===== src/rtl/rv_isa_pkg.sv =====
// RV32I encoding constants shared by the instruction encoder and the main control decoder.
package rv_isa_pkg;

    typedef enum logic [2:0] {
        KIND_LW  = 3'd0,
        KIND_SW  = 3'd1,
        KIND_R   = 3'd2,
        KIND_BEQ = 3'd3,
        KIND_I   = 3'd4,
        KIND_JAL = 3'd5
    } kind_e;

    // Codes match the decoder's imm_src field.
    typedef enum logic [1:0] {
        FMT_I = 2'b00,
        FMT_S = 2'b01,
        FMT_B = 2'b10,
        FMT_J = 2'b11
    } imm_fmt_e;

    localparam logic [6:0] OP_LOAD   = 7'b0000011;
    localparam logic [6:0] OP_STORE  = 7'b0100011;
    localparam logic [6:0] OP_OP     = 7'b0110011;
    localparam logic [6:0] OP_BRANCH = 7'b1100011;
    localparam logic [6:0] OP_IMM    = 7'b0010011;
    localparam logic [6:0] OP_JAL    = 7'b1101111;

    localparam logic [2:0] F3_W   = 3'b010;
    localparam logic [2:0] F3_BEQ = 3'b000;
    localparam logic [2:0] F3_SLL = 3'b001;
    localparam logic [2:0] F3_SRX = 3'b101;

endpackage


===== src/rtl/imm_packer.sv =====
// Places a signed immediate into its RV32I bit positions and reports whether it is encodable.
module imm_packer
    import rv_isa_pkg::*;
(
    input  logic [31:0] imm,
    input  imm_fmt_e    fmt,
    output logic [31:0] bits,
    output logic        range_ok
);

    // An immediate fits when every bit above the field's sign bit copies it.
    logic fits_12;
    logic fits_13;
    logic fits_21;

    assign fits_12 = (imm[31:11] == {21{imm[11]}});
    assign fits_13 = (imm[31:12] == {20{imm[12]}});
    assign fits_21 = (imm[31:20] == {12{imm[20]}});

    always_comb begin
        bits     = '0;
        range_ok = 1'b0;
        unique case (fmt)
            FMT_I: begin
                bits     = {imm[11:0], 20'b0};
                range_ok = fits_12;
            end
            FMT_S: begin
                bits     = {imm[11:5], 13'b0, imm[4:0], 7'b0};
                range_ok = fits_12;
            end
            FMT_B: begin
                bits     = {imm[12], imm[10:5], 13'b0, imm[4:1], imm[11], 7'b0};
                range_ok = fits_13 && !imm[0];
            end
            FMT_J: begin
                bits     = {imm[20], imm[10:1], imm[11], imm[19:12], 12'b0};
                range_ok = fits_21 && !imm[0];
            end
            default: begin
                bits     = '0;
                range_ok = 1'b0;
            end
        endcase
    end

endmodule


===== src/rtl/instr_encoder.sv =====
// Two-stage streaming RV32I encoder: S1 holds the raw request fields, S2 the packed word.
module instr_encoder
    import rv_isa_pkg::*;
#(
    parameter int          ERR_CNT_W = 8,
    parameter logic [31:0] NOP_WORD  = 32'h0000_0013
) (
    input  logic                 clk,
    input  logic                 rstn,
    input  logic                 in_valid,
    output logic                 in_ready,
    input  logic [2:0]           in_kind,
    input  logic [2:0]           in_funct3,
    input  logic                 in_funct7_5,
    input  logic [4:0]           in_rd,
    input  logic [4:0]           in_rs1,
    input  logic [4:0]           in_rs2,
    input  logic [31:0]          in_imm,
    output logic                 out_valid,
    input  logic                 out_ready,
    output logic [31:0]          out_inst,
    output logic                 out_err,
    output logic [ERR_CNT_W-1:0] err_count
);

    logic        s1_valid;
    logic [2:0]  s1_kind;
    logic [2:0]  s1_funct3;
    logic        s1_funct7_5;
    logic [4:0]  s1_rd;
    logic [4:0]  s1_rs1;
    logic [4:0]  s1_rs2;
    logic [31:0] s1_imm;

    logic        s1_load;
    logic        s2_load;
    imm_fmt_e    fmt;
    logic [31:0] imm_bits;
    logic        range_ok;
    logic        is_shift;
    logic        legal;
    logic [31:0] enc_word;

    assign s2_load  = !out_valid || out_ready;
    assign s1_load  = !s1_valid || s2_load;
    assign in_ready = s1_load;

    always_ff @(posedge clk or negedge rstn) begin
        if (!rstn) begin
            s1_valid    <= 1'b0;
            s1_kind     <= '0;
            s1_funct3   <= '0;
            s1_funct7_5 <= 1'b0;
            s1_rd       <= '0;
            s1_rs1      <= '0;
            s1_rs2      <= '0;
            s1_imm      <= '0;
        end else if (s1_load) begin
            s1_valid <= in_valid;
            if (in_valid) begin
                s1_kind     <= in_kind;
                s1_funct3   <= in_funct3;
                s1_funct7_5 <= in_funct7_5;
                s1_rd       <= in_rd;
                s1_rs1      <= in_rs1;
                s1_rs2      <= in_rs2;
                s1_imm      <= in_imm;
            end
        end
    end

    always_comb begin
        fmt = FMT_I;
        case (s1_kind)
            KIND_SW:  fmt = FMT_S;
            KIND_BEQ: fmt = FMT_B;
            KIND_JAL: fmt = FMT_J;
            default:  fmt = FMT_I;
        endcase
    end

    imm_packer u_imm_packer (
        .imm      (s1_imm),
        .fmt      (fmt),
        .bits     (imm_bits),
        .range_ok (range_ok)
    );

    assign is_shift = (s1_funct3 == F3_SLL) || (s1_funct3 == F3_SRX);

    // Shift immediates reuse the rs2 slot, so they bypass the I-format packing.
    always_comb begin
        enc_word = '0;
        legal    = 1'b0;
        case (s1_kind)
            KIND_LW: begin
                enc_word = imm_bits | {12'b0, s1_rs1, F3_W, s1_rd, OP_LOAD};
                legal    = range_ok;
            end
            KIND_SW: begin
                enc_word = imm_bits | {7'b0, s1_rs2, s1_rs1, F3_W, 5'b0, OP_STORE};
                legal    = range_ok;
            end
            KIND_R: begin
                enc_word = {1'b0, s1_funct7_5, 5'b0, s1_rs2, s1_rs1, s1_funct3, s1_rd, OP_OP};
                legal    = 1'b1;
            end
            KIND_BEQ: begin
                enc_word = imm_bits | {7'b0, s1_rs2, s1_rs1, F3_BEQ, 5'b0, OP_BRANCH};
                legal    = range_ok;
            end
            KIND_I: begin
                if (is_shift) begin
                    enc_word = {1'b0, s1_funct7_5, 5'b0, s1_imm[4:0], s1_rs1, s1_funct3, s1_rd, OP_IMM};
                    legal    = (s1_imm[31:5] == 27'b0) && !((s1_funct3 == F3_SLL) && s1_funct7_5);
                end else begin
                    enc_word = imm_bits | {12'b0, s1_rs1, s1_funct3, s1_rd, OP_IMM};
                    legal    = range_ok;
                end
            end
            KIND_JAL: begin
                enc_word = imm_bits | {20'b0, s1_rd, OP_JAL};
                legal    = range_ok;
            end
            default: begin
                enc_word = '0;
                legal    = 1'b0;
            end
        endcase
    end

    always_ff @(posedge clk or negedge rstn) begin
        if (!rstn) begin
            out_valid <= 1'b0;
            out_inst  <= '0;
            out_err   <= 1'b0;
        end else if (s2_load) begin
            out_valid <= s1_valid;
            if (s1_valid) begin
                out_inst <= legal ? enc_word : NOP_WORD;
                out_err  <= !legal;
            end
        end
    end

    always_ff @(posedge clk or negedge rstn) begin
        if (!rstn) begin
            err_count <= '0;
        end else if (out_valid && out_ready && out_err && (err_count != '1)) begin
            err_count <= err_count + 1'b1;
        end
    end

endmodule


===== config.mk =====
export PLATFORM = ihp-sg13g2
export DESIGN_NAME = instr_encoder
export DESIGN_NICKNAME = d
export VERILOG_FILES = /design/src/rtl/rv_isa_pkg.sv /design/src/rtl/imm_packer.sv /design/src/rtl/instr_encoder.sv
export SDC_FILE = /design/constraint.sdc
export NUM_CORES = 1
export LEC_CHECK = 0
export ABC_AREA = 1
export BUFFER_PORTS_ARGS = -buffer_cell sg13g2_buf_4
export CAP_MARGIN = 5
export CORE_UTILIZATION = 51
export DETAILED_ROUTE_END_ITERATION = 10
export HOLD_SLACK_MARGIN = 0.15
export PLACE_DENSITY_LB_ADDON = 0.05
export SLEW_MARGIN = 20
export SYNTH_ARGS = -nofsm -noshare
export SYNTH_HDL_FRONTEND = slang
export SYNTH_HIERARCHICAL = 1
export SYNTH_SLANG_ARGS = --single-unit

===== constraint.sdc =====
create_clock -name clk -period 1.6 [get_ports clk]
set_clock_uncertainty 0.05 [all_clocks]
set_input_delay 0.32 -clock clk [delete_from_list [all_inputs] [get_ports clk]]
set_output_delay 0.32 -clock clk [all_outputs]
set_load 0.01 [all_outputs]

Word-level counts from Yosys, hierarchy flattened
Index checks and enable logic that the tools add are counted.
Widths: inputs -> output; s select.
{ "classes": {"add_sub_neg": 1, "n_eq_ne": 14, "mux": 8, "bitwise": 5, "n_reduce_logical": 22} }
{ "ops": {"columns": ["operator", "n"], "rows": [
  ["$pmux 32 s6", 1],
  ["$pmux 32 s4", 1],
  ["$mux 32", 2],
  ["$or 32x20->32", 2],
  ["$or 32x25->32", 2],
  ["$or 32x12->32", 1],
  ["$logic_not 27->1", 1],
  ["$eq 20x20->1", 1],
  ["$eq 19x19->1", 1],
  ["$eq 11x11->1", 1],
  ["$eq 3x3->1 const B", 3],
  ["$add 8x1->8 const B", 1],
  ["$ne 8x8->1 const B", 1],
  ["$logic_and 1x1->1", 7],
  ["$eq 3x1->1 const B", 2],
  ["$eq 3x2->1 const B", 2],
  ["$pmux 1 s3", 2],
  ["$pmux 2 s3", 1],
  ["$logic_not 1->1", 5],
  ["$eq 2x2->1 const B", 2],
  ["$reduce_and 2->1", 2],
  ["$reduce_or 4->1", 1],
  ["$logic_not 3->1", 1],
  ["$logic_or 1x1->1", 3],
  ["other kinds (4)", 4]
]} }
{ "totals": {"register_bits": 97, "input_bits": 58, "out_inout_bits": 43, "wordCells": 62} }

Depth between registers and ports, before layout
Gate-level depths: netlist of the first run.
{ "depth": {"word_depth": 8, "depth_mapped": 17, "ltp_nobuf": 16} }

Hierarchy
The synthesis of the first run kept the hierarchy.
{ "by_module_without_submodules": {"columns": ["mod", "instances", "cells_each", "area_per_inst_um2", "seq_area_each_um2"], "rows": [
  ["instr_encoder", 1, 449, 8039.2, 4702.9],
  ["imm_packer", 1, 112, 936.2, 0.0]
]} }

Worst setup path after synthesis of the first run
No wires, ideal clock.
{ "synth_timing": {"kind": "register -> register", "startpoint": "reg s1_kind[2]", "endpoint": "reg out_inst[18]", "setup_ps": 122, "t_arrival_ps": 1338, "required_time_ps": 1428, "path_slack_ps": 90, "stages_incl_launch_ff": 18, "path_buffers": 2, "period_less_slack_ps": 1510, "cell_sequence": "dfrbpq_1 buf_8 nand2_2 nand2_2 nor2_1 inv_4 nand2_1 nor2_1 nor2b_1 nand2_1 nand2_1 a21oi_1 nor2_2 a21oi_2 nand2_2 buf_8 nand2_2 a21oi_2"} }
{ "synth_via": {"elab_chain_len": 8, "word_cells_on_any_way": 25, "cone_classes": "eq/ne (8); mux (8); bitwise (5); reduce/logical (4)"} }
{ "synth_lines": {"columns": ["item", "line", "text"], "rows": [
  ["start, declared", "instr_encoder.sv:27", "logic [2:0] s1_kind;"],
  ["start signal, assigned", "instr_encoder.sv:61", "s1_kind <= in_kind;"],
  ["$eq 3x3->1, or another cell as far along", "instr_encoder.sv:74", "case (s1_kind)"],
  ["$pmux 2 s3 *", "instr_encoder.sv:74", null],
  ["named net fmt[1]", "instr_encoder.sv:37", "imm_fmt_e fmt;"],
  ["$eq 2x1->1 or $logic_not 2->1 (tied branches)", "imm_packer.sv:23", "unique case (fmt)"],
  ["$reduce_or 2->1 (no source line)", null, null],
  ["$pmux 1 s3 *", "imm_packer.sv:23", null],
  ["named net range_ok", "instr_encoder.sv:39", "logic range_ok;"],
  ["$mux 1", "instr_encoder.sv:113", "if (is_shift) begin"],
  ["$pmux 1 s3 *", "instr_encoder.sv:95", "case (s1_kind)"],
  ["$mux 32 *", "instr_encoder.sv:140", "out_inst <= legal ? enc_word : NOP_WORD;"],
  ["end signal, assigned", "instr_encoder.sv:140", null],
  ["end, declared", "instr_encoder.sv:21", "output logic [31:0] out_inst,"]
]} }
The timed path passes the listed nets; every way through them passes the cells marked *. The select of a mux whose other input is x is not followed.
A chain may end at the register's enable or synchronous reset.

Worst setup path after layout of the first run
{ "layout_timing": {"startpoint": "in out_ready", "endpoint": "out in_ready"} }
{ "layout_via": {"elab_chain_len": 2} }
{ "layout_lines": {"columns": ["item", "line", "text"], "rows": [
  ["start, declared", "instr_encoder.sv:20", "input logic out_ready,"],
  ["$logic_or 1x1->1", "instr_encoder.sv:44", "assign s2_load = !out_valid || out_ready;"],
  ["$logic_or 1x1->1", "instr_encoder.sv:45", "assign s1_load = !s1_valid || s2_load;"],
  ["end, declared", "instr_encoder.sv:11", "output logic in_ready,"]
]} }
No other way between the ends.

==> impl_metrics.json, run 1 <==
{
  "rows": 34,
  "multi_input_area_um2": 3600,
  "nets": 835,
  "syn2layout_area_growth_pct": 33.7,
  "cp_data_required_time_ns": 1.23,
  "cpMostUsedCell": "buf_4",
  "holdPathStages": 2,
  "grt_usage": 0.0923,
  "cpMaxStageDelayCell": "dlygate4sd3_1",
  "cp.depth": 5,
  "tap_cells": 0,
  "critPathMaxFanout": 3,
  "outcome": "finished, violations left",
  "power.density_nw_per_um2": 559,
  "min_path_type": "reg2reg",
  "syn-mean-instance-area_um2": 16.0,
  "cts_tree": "built",
  "viasPerCell": 5.52,
  "dpl_cell_area_um2": 10600,
  "fin_total_pwr_mw": 6.70,
  "numPlacedInstances": 697,
  "place_ws_ns": -0.0207,
  "wl_per_cell_um": 23.6,
  "drt-total-wl_um": 18300,
  "slowest_delay_ns": 0.36,
  "final-seq-area_um2": 4710,
  "grt_max_degree": 17,
  "fin_util": 0.706,
  "start_util": 0.528,
  "setup_slack_ns": 0.0650,
  "relSlewSlack": 0.899,
  "critPathTopFamily": "buffers and inverters",
  "max_freq_mhz": 651,
  "period_share": 0.959,
  "critPathBufInv": 3,
  "hold_viol_final": 0,
  "cts_buffers": 17,
  "crit_path_cell_trace": "dlygate4sd3_1, buf_4, nor2_1, nand2_1, buf_4",
  "setup_violations": 0,
  "violations": "fanout limit",
  "ctsRootBufferMaster": "buf_4",
  "io_buffers": 100,
  "arrival_ns": 1.16,
  "layout-drive-gt1-share": 0.223,
  "io_pins": 101,
  "r2r_cells": 16,
  "yosys_warnings": 4,
  "fillerInstances": 784,
  "fin_crit_ns": 1.53,
  "total_leakage_power_nw": 410,
  "antenna_found_initial": 0,
  "gp_congestion": 0.499,
  "dieArea_um2": 28100,
  "coreArea_um2": 17000,
  "final-max-slew-violation-count": 0,
  "dp_hpwl_um": 13900,
  "grt_pass1_wl_um": 30000,
  "drtIter0Drc": 177,
  "die_y_um": 168,
  "crit_path_start_kind": "input pin",
  "postLayoutCellArea_um2": 12000,
  "antenna_left": 0,
  "instances_no_fill": 775,
  "clk_latency_ns": 0.34,
  "drc": 0,
  "cp-end-kind": "output pin",
  "drv_cap": 0,
  "clk_pin_slew_ns": 0.04,
  "grt_overflow": 0,
  "die_x_um": 168,
  "dr_total_vias": 4276,
  "first_pass_iters": 4,
  "tightest_slew_ns": 0.253,
  "antennaDiodeCount": 0,
  "clock_sinks": 96,
  "critPathKind": "in2out",
  "grt_pass1_vias": 4559,
  "vdd_drop_max_mv": 6.14,
  "synthesis.area_um2": 8960,
  "htreeDepth": 4,
  "clockBufferDepth": 2,
  "drv_fanout": 1,
  "postSynthCellCount": 559
}
==> worst min-delay path, delay by kind of cell, from the launching register on <==
family          cells  cell delay (ns)
compound gates      1             0.05
flops               1             0.17
buf+inv             1             0.04
==> repair_timing <==
item	4_1_cts	5_1_grt
setup buffers	0	6
hold buffers	55	0
pin swaps	0	3
setup endpoints to repair	8	28
gates cloned	0	0
gates resized for setup	1	8
endpoints found under the hold margin	55	0
==> routing by layer <==
metal   up-vias  GRT usage  routed length (um)
Metal4        0    0.00276                 668
Metal1     2299          -                   -
Metal5        -          0                   0
Metal3      109      0.135                7560
Metal2     1868      0.245               10100
==> final cells by class <==
cell class	count	share of cell area
Clock buffer	17	0.0327
Inverter	55	0.0261
Multi-Input combinational cell	375	0.301
Sequential cell	96	0.393
Tie cell	5	0.00303
Timing Repair Buffer	227	0.245
==> power breakdown <==
| part | internal (mW) | switching (mW) |
|---|---|---|
| registers | 3.74 | 0.229 |
| clock network | 0.754 | 0.579 |
| logic | 0.743 | 0.649 |
| total | 5.24 | 1.46 |
==> sequential cells by signal (all words and copies together), names as in the netlist <==
signal and count:
s1_rs2 5, s1_rs1 5, s1_valid 1, err_count 8, out_err 1, out_valid 1
out_inst 31, s1_imm 32, s1_rd 5, s1_funct3 3, s1_kind 3, s1_funct7_5 1
==> through the flow <==
step	TNS (ns)	hold slack [ns]
finish	0	0.242
global route	-0.0284	0.217
CTS	0	0.235
detailed placement	-0.0268	0.236
global placement	0	0.231
floorplan	0	0.219
==> cell usage in the layout (no fill, tap or decap), types with 2 or more instances in the layout <==
cell / instances
inv_1: 52
dfrbpq_2: 3
tielo: 5
nor2b_1: 22
buf_4: 103
dlygate4sd3_1: 55
dfrbpq_1: 93
inv_4: 2
nor2b_2: 2
nor2_1: 85
a21oi_2: 7
buf_2: 6
nand2b_1: 7
nor3_2: 4
a22oi_1: 10
nand2_1: 70
xnor2_1: 2
mux2_1: 33
a21oi_1: 39
nand3_1: 45
buf_8: 18
nand2_2: 16
nand4_1: 3
buf_1: 62
o21ai_1: 17
nor2_2: 9
==> worst paths after layout <==
path,from,endpoint,slack [ns]
max in group asynchronous,rstn,s1_imm[1],0.85
min in group asynchronous,rstn,s1_rs1[4],0.26
worst max register to register,s1_kind[1],out_inst[30],0.11
worst max-delay path,out_ready,in_ready,0.07
worst min register to register,s1_rs1[1],s1_rs1[1],0.24
worst min-delay path,s1_rs1[1],s1_rs1[1],0.24
Power figures use the tool's default switching activity.
==> inputs of run 2 (changes only) <==
--- a/config.mk
+++ b/config.mk
@@ -8,6 +8,7 @@
 export ABC_AREA = 1
 export BUFFER_PORTS_ARGS = -buffer_cell sg13g2_buf_4
 export CAP_MARGIN = 5
+export CORE_ASPECT_RATIO = 1.75
 export CORE_UTILIZATION = 51
 export DETAILED_ROUTE_END_ITERATION = 10
 export HOLD_SLACK_MARGIN = 0.15
==> impl_metrics.json, run 2 (synthesis results as in run 1) <==
{
  "antennaDiodeCount": 0,
  "r2r_slack_ns": 0.13,
  "fin_crit_ns": 1.47,
  "cts_tree": "built",
  "cpMostUsedCell": "nand2_1",
  "rows": 46,
  "drv_cap": 0,
  "outcome": "finished, violations left",
  "critPathTopFamily": "simple AND/OR/NAND/NOR gates",
  "violations": "fanout limit",
  "drtIter0Drc": 232,
  "io_pins": 101,
  "ctsRootBufferMaster": "buf_8",
  "final_common_cell": "buf_4",
  "grt_overflow": 0,
  "first_pass_iters": 4,
  "layout-drive-gt1-share": 0.246,
  "instances_no_fill": 743,
  "dieArea_um2": 28400,
  "wl_per_cell_um": 24.9,
  "cp-end-kind": "flop",
  "reg.largest.list": "s1_imm: 32 flops, out_inst: 31 flops, err_count: 8 flops",
  "clk_pin_slew_ns": 0.03,
  "antenna_found_initial": 0,
  "grt_pass1_wl_um": 29000,
  "gp_congestion": 0.504,
  "metal4RoutedLength_um": 745,
  "clk_latency_ns": 0.29,
  "largest_register_ff_count": 32,
  "holdPathStages": 3,
  "hp-start": "in_imm[13]",
  "viasPerCell": 5.69,
  "final_cell_mix": "buf_4 (104), dfrbpq_1 (93), nor2_1 (84)",
  "crit_path_cell_trace": "nand2_2, nand2_2, nor2_2, inv_4, nand2_1, nor2_1, nor2b_1, nand2_1, nand2_1, a21oi_1, nor2_2, a21oi_2, nand2_2, buf_4, nand3_1, nand2_1",
  "hold_viol_final": 0,
  "max_freq_mhz": 681,
  "die_y_um": 210,
  "total_leakage_power_nw": 444,
  "antenna_left": 0,
  "arrival_ns": 1.59,
  "cts_buffers": 17,
  "dpl_cell_area_um2": 10600,
  "critPathMaxFanout": 7,
  "metal3_length_um": 6890,
  "slowest_delay_ns": 0.20,
  "finalSetupTns_ns": 0,
  "drt-metal2-wl_um": 10900,
  "start_util": 0.516,
  "power.density_nw_per_um2": 637,
  "io_buffers": 100,
  "numPlacedInstances": 697,
  "clockBufferDepth": 2,
  "die_x_um": 135,
  "grt_usage": 0.0913,
  "coreArea_um2": 17400,
  "tap_cells": 0,
  "tightest_slew_ns": 0.267,
  "cpMaxStageDelayCell": "dfrbpq_2",
  "nets": 803,
  "final-max-slew-violation-count": 0,
  "drt-total-wl_um": 18500,
  "dr_total_vias": 4226,
  "grt_max_degree": 17,
  "postLayoutCellArea_um2": 11800,
  "period_share": 0.917,
  "dp_hpwl_um": 14900,
  "rsz0062_at_grt": "no",
  "r2r_cells": 16,
  "drc": 0,
  "critPathKind": "reg2reg",
  "critPathBufInv": 2,
  "min_path_type": "in2reg",
  "min_to": "s1_imm[13]",
  "relSlewSlack": 0.893,
  "rr_endpoint": "out_inst[7]",
  "syn2layout_area_growth_pct": 32.1,
  "worstReg2RegStart": "s1_kind[2]",
  "vdd_drop_max_mv": 4.64,
  "crit_path_start_kind": "flop",
  "regMostFlops": "s1_imm",
  "grt_pass1_vias": 4243,
  "htreeDepth": 4,
  "clock_sinks": 96,
  "cp_data_required_time_ns": 1.73,
  "setup_violations": 0,
  "drv_fanout": 1
}
[run 2: per-layer routing]
metal   part of all wire  track usage  vias up
Metal5                 0            0        -
Metal4             0.040      0.00522        0
Metal3              0.37        0.120       90
Metal2              0.59        0.253     1888
Metal1                 -            -     2248
[run 2: what timing repair did]
| item | CTS | global route |
|---|---|---|
| gates resized for setup | 0 | 13 |
| endpoints found under the hold margin | 18 | 6 |
| setup endpoints to repair | 0 | 31 |
| setup buffers | 0 | 5 |
| hold buffers | 18 | 6 |
[run 2: metrics by stage]
step / worst slack [ns] / power, mW / util / hold slack [ns]
6_report: 0.132 / 7.54 / 0.682 / 0.171
3_3_place_gp: 0.0911 / 5.28 / 0.612 / 0.235
5_1_grt: 0.0112 / 7.83 / 0.682 / 0.150
4_1_cts: 0.00794 / 7.55 / 0.672 / 0.150
2_1_floorplan: 0.0895 / 4.69 / - / 0.219
3_5_place_dp: 0.0283 / 5.31 / 0.612 / 0.239
[run 2: how the worst max path moves through the flow]
stage | to | start | slack (ns) | depth (start not counted)
3_5_place_dp | out_inst[3] | s1_kind[2] | 0.03 | 16
5_1_grt | out_inst[16] | s1_kind[2] | 0.01 | 16
2_1_floorplan | out_inst[18] | s1_kind[2] | 0.09 | 17
4_1_cts | out_inst[26] | s1_kind[2] | 0.008 | 16
3_3_place_gp | out_inst[30] | s1_kind[2] | 0.09 | 16
6_report | out_inst[7] | s1_kind[2] | 0.13 | 16
[run 2: where the power goes]
part / internal, mW / switching, mW / total [mW]
clock network: 1.49 / 0.699 / 2.19
registers: 3.75 / 0.234 / 3.98
logic: 0.706 / 0.660 / 1.37
total: 5.95 / 1.59 / 7.54
[run 2: worst reg2reg max path, stage delays in order, from the launching register on]
cell and delay [ns]:
dfrbpq_2 0.20, nand2_2 0.06, nand2_2 0.05, nor2_2 0.05, inv_4 0.04, nand2_1 0.06, nor2_1 0.06, nor2b_1 0.10
nand2_1 0.06, nand2_1 0.04, a21oi_1 0.04, nor2_2 0.10, a21oi_2 0.08, nand2_2 0.09, buf_4 0.14, nand3_1 0.08
nand2_1 0.05
[run 2: layout make-up]
type                       count  area [um^2]
fill                         819         5520
tie                            5         36.3
timing repair buffer         195         2430
inverter                      55          312
clock buffer                  17          749
sequential                    96         4710
multi-input combinational    375         3610
==> inputs of run 3 (changes only) <==
--- a/config.mk
+++ b/config.mk
@@ -10,8 +10,10 @@
 export CAP_MARGIN = 5
 export CORE_ASPECT_RATIO = 1.75
 export CORE_UTILIZATION = 51
+export CTS_CLUSTER_SIZE = 6
 export DETAILED_ROUTE_END_ITERATION = 10
 export HOLD_SLACK_MARGIN = 0.15
+export MAX_ROUTING_LAYER = Metal4
 export PLACE_DENSITY_LB_ADDON = 0.05
 export SLEW_MARGIN = 20
 export SYNTH_ARGS = -nofsm -noshare
==> impl_metrics.json, run 3 (synthesis results as in run 1) <==
{
  "vdd_drop_max_mv": 4.65,
  "syn2layout_area_growth_pct": 31.9,
  "metal4RoutedLength_um": 860,
  "gp_congestion": 0.625,
  "reg.largest.list": "s1_imm: 32 flops, out_inst: 31 flops, err_count: 8 flops",
  "drv_cap": 0,
  "clock_sinks": 96,
  "metal3_length_um": 6930,
  "min_path_type": "in2reg",
  "io_pins": 101,
  "clk_pin_slew_ns": 0.03,
  "relSlewSlack": 0.895,
  "cts_buffers": 17,
  "dr_total_vias": 4252,
  "final_common_cell": "buf_4",
  "power.density_nw_per_um2": 638,
  "drc": 0,
  "cp_data_required_time_ns": 1.73,
  "tightest_slew_ns": 0.263,
  "rr_endpoint": "out_inst[7]",
  "die_x_um": 135,
  "period_share": 0.928,
  "rows": 46,
  "fillerInstances": 822,
  "finalSetupTns_ns": 0,
  "tap_cells": 0,
  "r2r_slack_ns": 0.11,
  "die_y_um": 210,
  "fin_crit_ns": 1.49,
  "drt-metal2-wl_um": 10800,
  "final_cell_mix": "buf_4 (104), dfrbpq_1 (93), nor2_1 (84)",
  "worstReg2RegStart": "s1_kind[2]",
  "cpMaxStageDelayCell": "dfrbpq_2",
  "ctsRootBufferMaster": "buf_8",
  "clockBufferDepth": 2,
  "first_pass_iters": 4,
  "grt_overflow": 0,
  "drv_fanout": 1,
  "clk_latency_ns": 0.29,
  "antenna_left": 0,
  "top_layer": "Metal4",
  "drt-total-wl_um": 18500,
  "cp-end-kind": "flop",
  "fin_util": 0.681,
  "outcome": "finished, violations left",
  "critPathMaxFanout": 7,
  "hold_viol_final": 0,
  "min_to": "s1_imm[13]",
  "cts_tree": "built",
  "total_leakage_power_nw": 444,
  "fin_total_pwr_mw": 7.54,
  "grt_pass1_vias": 4258,
  "crit_path_cell_trace": "nand2_2, nand2_2, nor2_2, inv_4, nand2_1, nor2_1, nor2b_1, nand2_1, nand2_1, a21oi_1, nor2_2, a21oi_2, nand2_2, buf_4, nand3_1, nand2_1",
  "coreArea_um2": 17400,
  "io_buffers": 100,
  "critPathKind": "reg2reg",
  "dp_hpwl_um": 14900,
  "arrival_ns": 1.61,
  "final-max-slew-violation-count": 0,
  "rsz0062_at_grt": "no",
  "wl_per_cell_um": 25.0,
  "regMostFlops": "s1_imm",
  "drtIter0Drc": 273,
  "crit_path_start_kind": "flop",
  "hp-start": "in_imm[13]",
  "max_freq_mhz": 673,
  "nets": 802,
  "violations": "fanout limit",
  "slowest_delay_ns": 0.20,
  "r2r_cells": 16,
  "viasPerCell": 5.73,
  "dieArea_um2": 28400,
  "setup_violations": 0,
  "largest_register_ff_count": 32,
  "start_util": 0.516,
  "grt_pass1_wl_um": 29000,
  "cpMostUsedCell": "nand2_1",
  "htreeDepth": 4,
  "antennaDiodeCount": 0,
  "layout-drive-gt1-share": 0.247,
  "grt_usage": 0.125,
  "holdPathStages": 3,
  "antenna_found_initial": 0,
  "grt_max_degree": 17
}
run 3: repair_timing:
item | CTS | global route
hold buffers | 18 | 5
resized for setup | 0 | 13
endpoints found under the hold margin | 18 | 5
setup endpoints to repair | 0 | 31
setup buffers | 0 | 5
run 3: layout make-up:
class                           instances  area [um^2]  share of cell area
Tie cell                                5         36.3             0.00307
Timing Repair Buffer                  194         2410               0.204
Clock buffer                           17          749              0.0634
Sequential cell                        96         4710               0.398
Inverter                               55          312              0.0264
Multi-Input combinational cell        375         3610               0.305
run 3: how the worst max path moves through the flow:
stage	from	endpoint	slack, ns	cells after the start
after global placement	s1_kind[2]	out_inst[30]	0.09	16
after detailed placement	s1_kind[2]	out_inst[3]	0.03	16
after floorplan	s1_kind[2]	out_inst[18]	0.09	17
final	s1_kind[2]	out_inst[7]	0.11	16
after CTS	s1_kind[2]	out_inst[26]	0.008	16
after global routing	s1_kind[2]	out_inst[16]	0.01	16
run 3: power breakdown:
part / internal [mW] / switching, mW
registers: 3.75 / 0.233
clock network: 1.49 / 0.698
logic: 0.704 / 0.660
total: 5.95 / 1.59
run 3: critical path: cells and delay by family (launching register included):
kind,cells,cell delay [ns]
AO/OA/AOI/OAI,2,0.12
flip-flops,1,0.20
AND/OR/NAND/NOR,12,0.81
buffers and inverters,2,0.18
run 3: through the flow:
step	area [um^2]	hold WS [ns]	setup slack, ns	instances
2_1_floorplan	8990	0.219	0.0895	563
3_3_place_gp	10600	0.235	0.0911	697
3_5_place_dp	10600	0.239	0.0283	697
4_1_cts	11700	0.150	0.00794	732
5_1_grt	11800	0.151	0.0112	742
6_report	11800	0.166	0.115	742
run 3: layer usage:
metal | up-vias | global-route usage
Metal1 | 2249 | -
Metal2 | 1895 | 0.250
Metal3 | 108 | 0.121
Metal4 | 0 | 0.00570
Metal5 | - | -
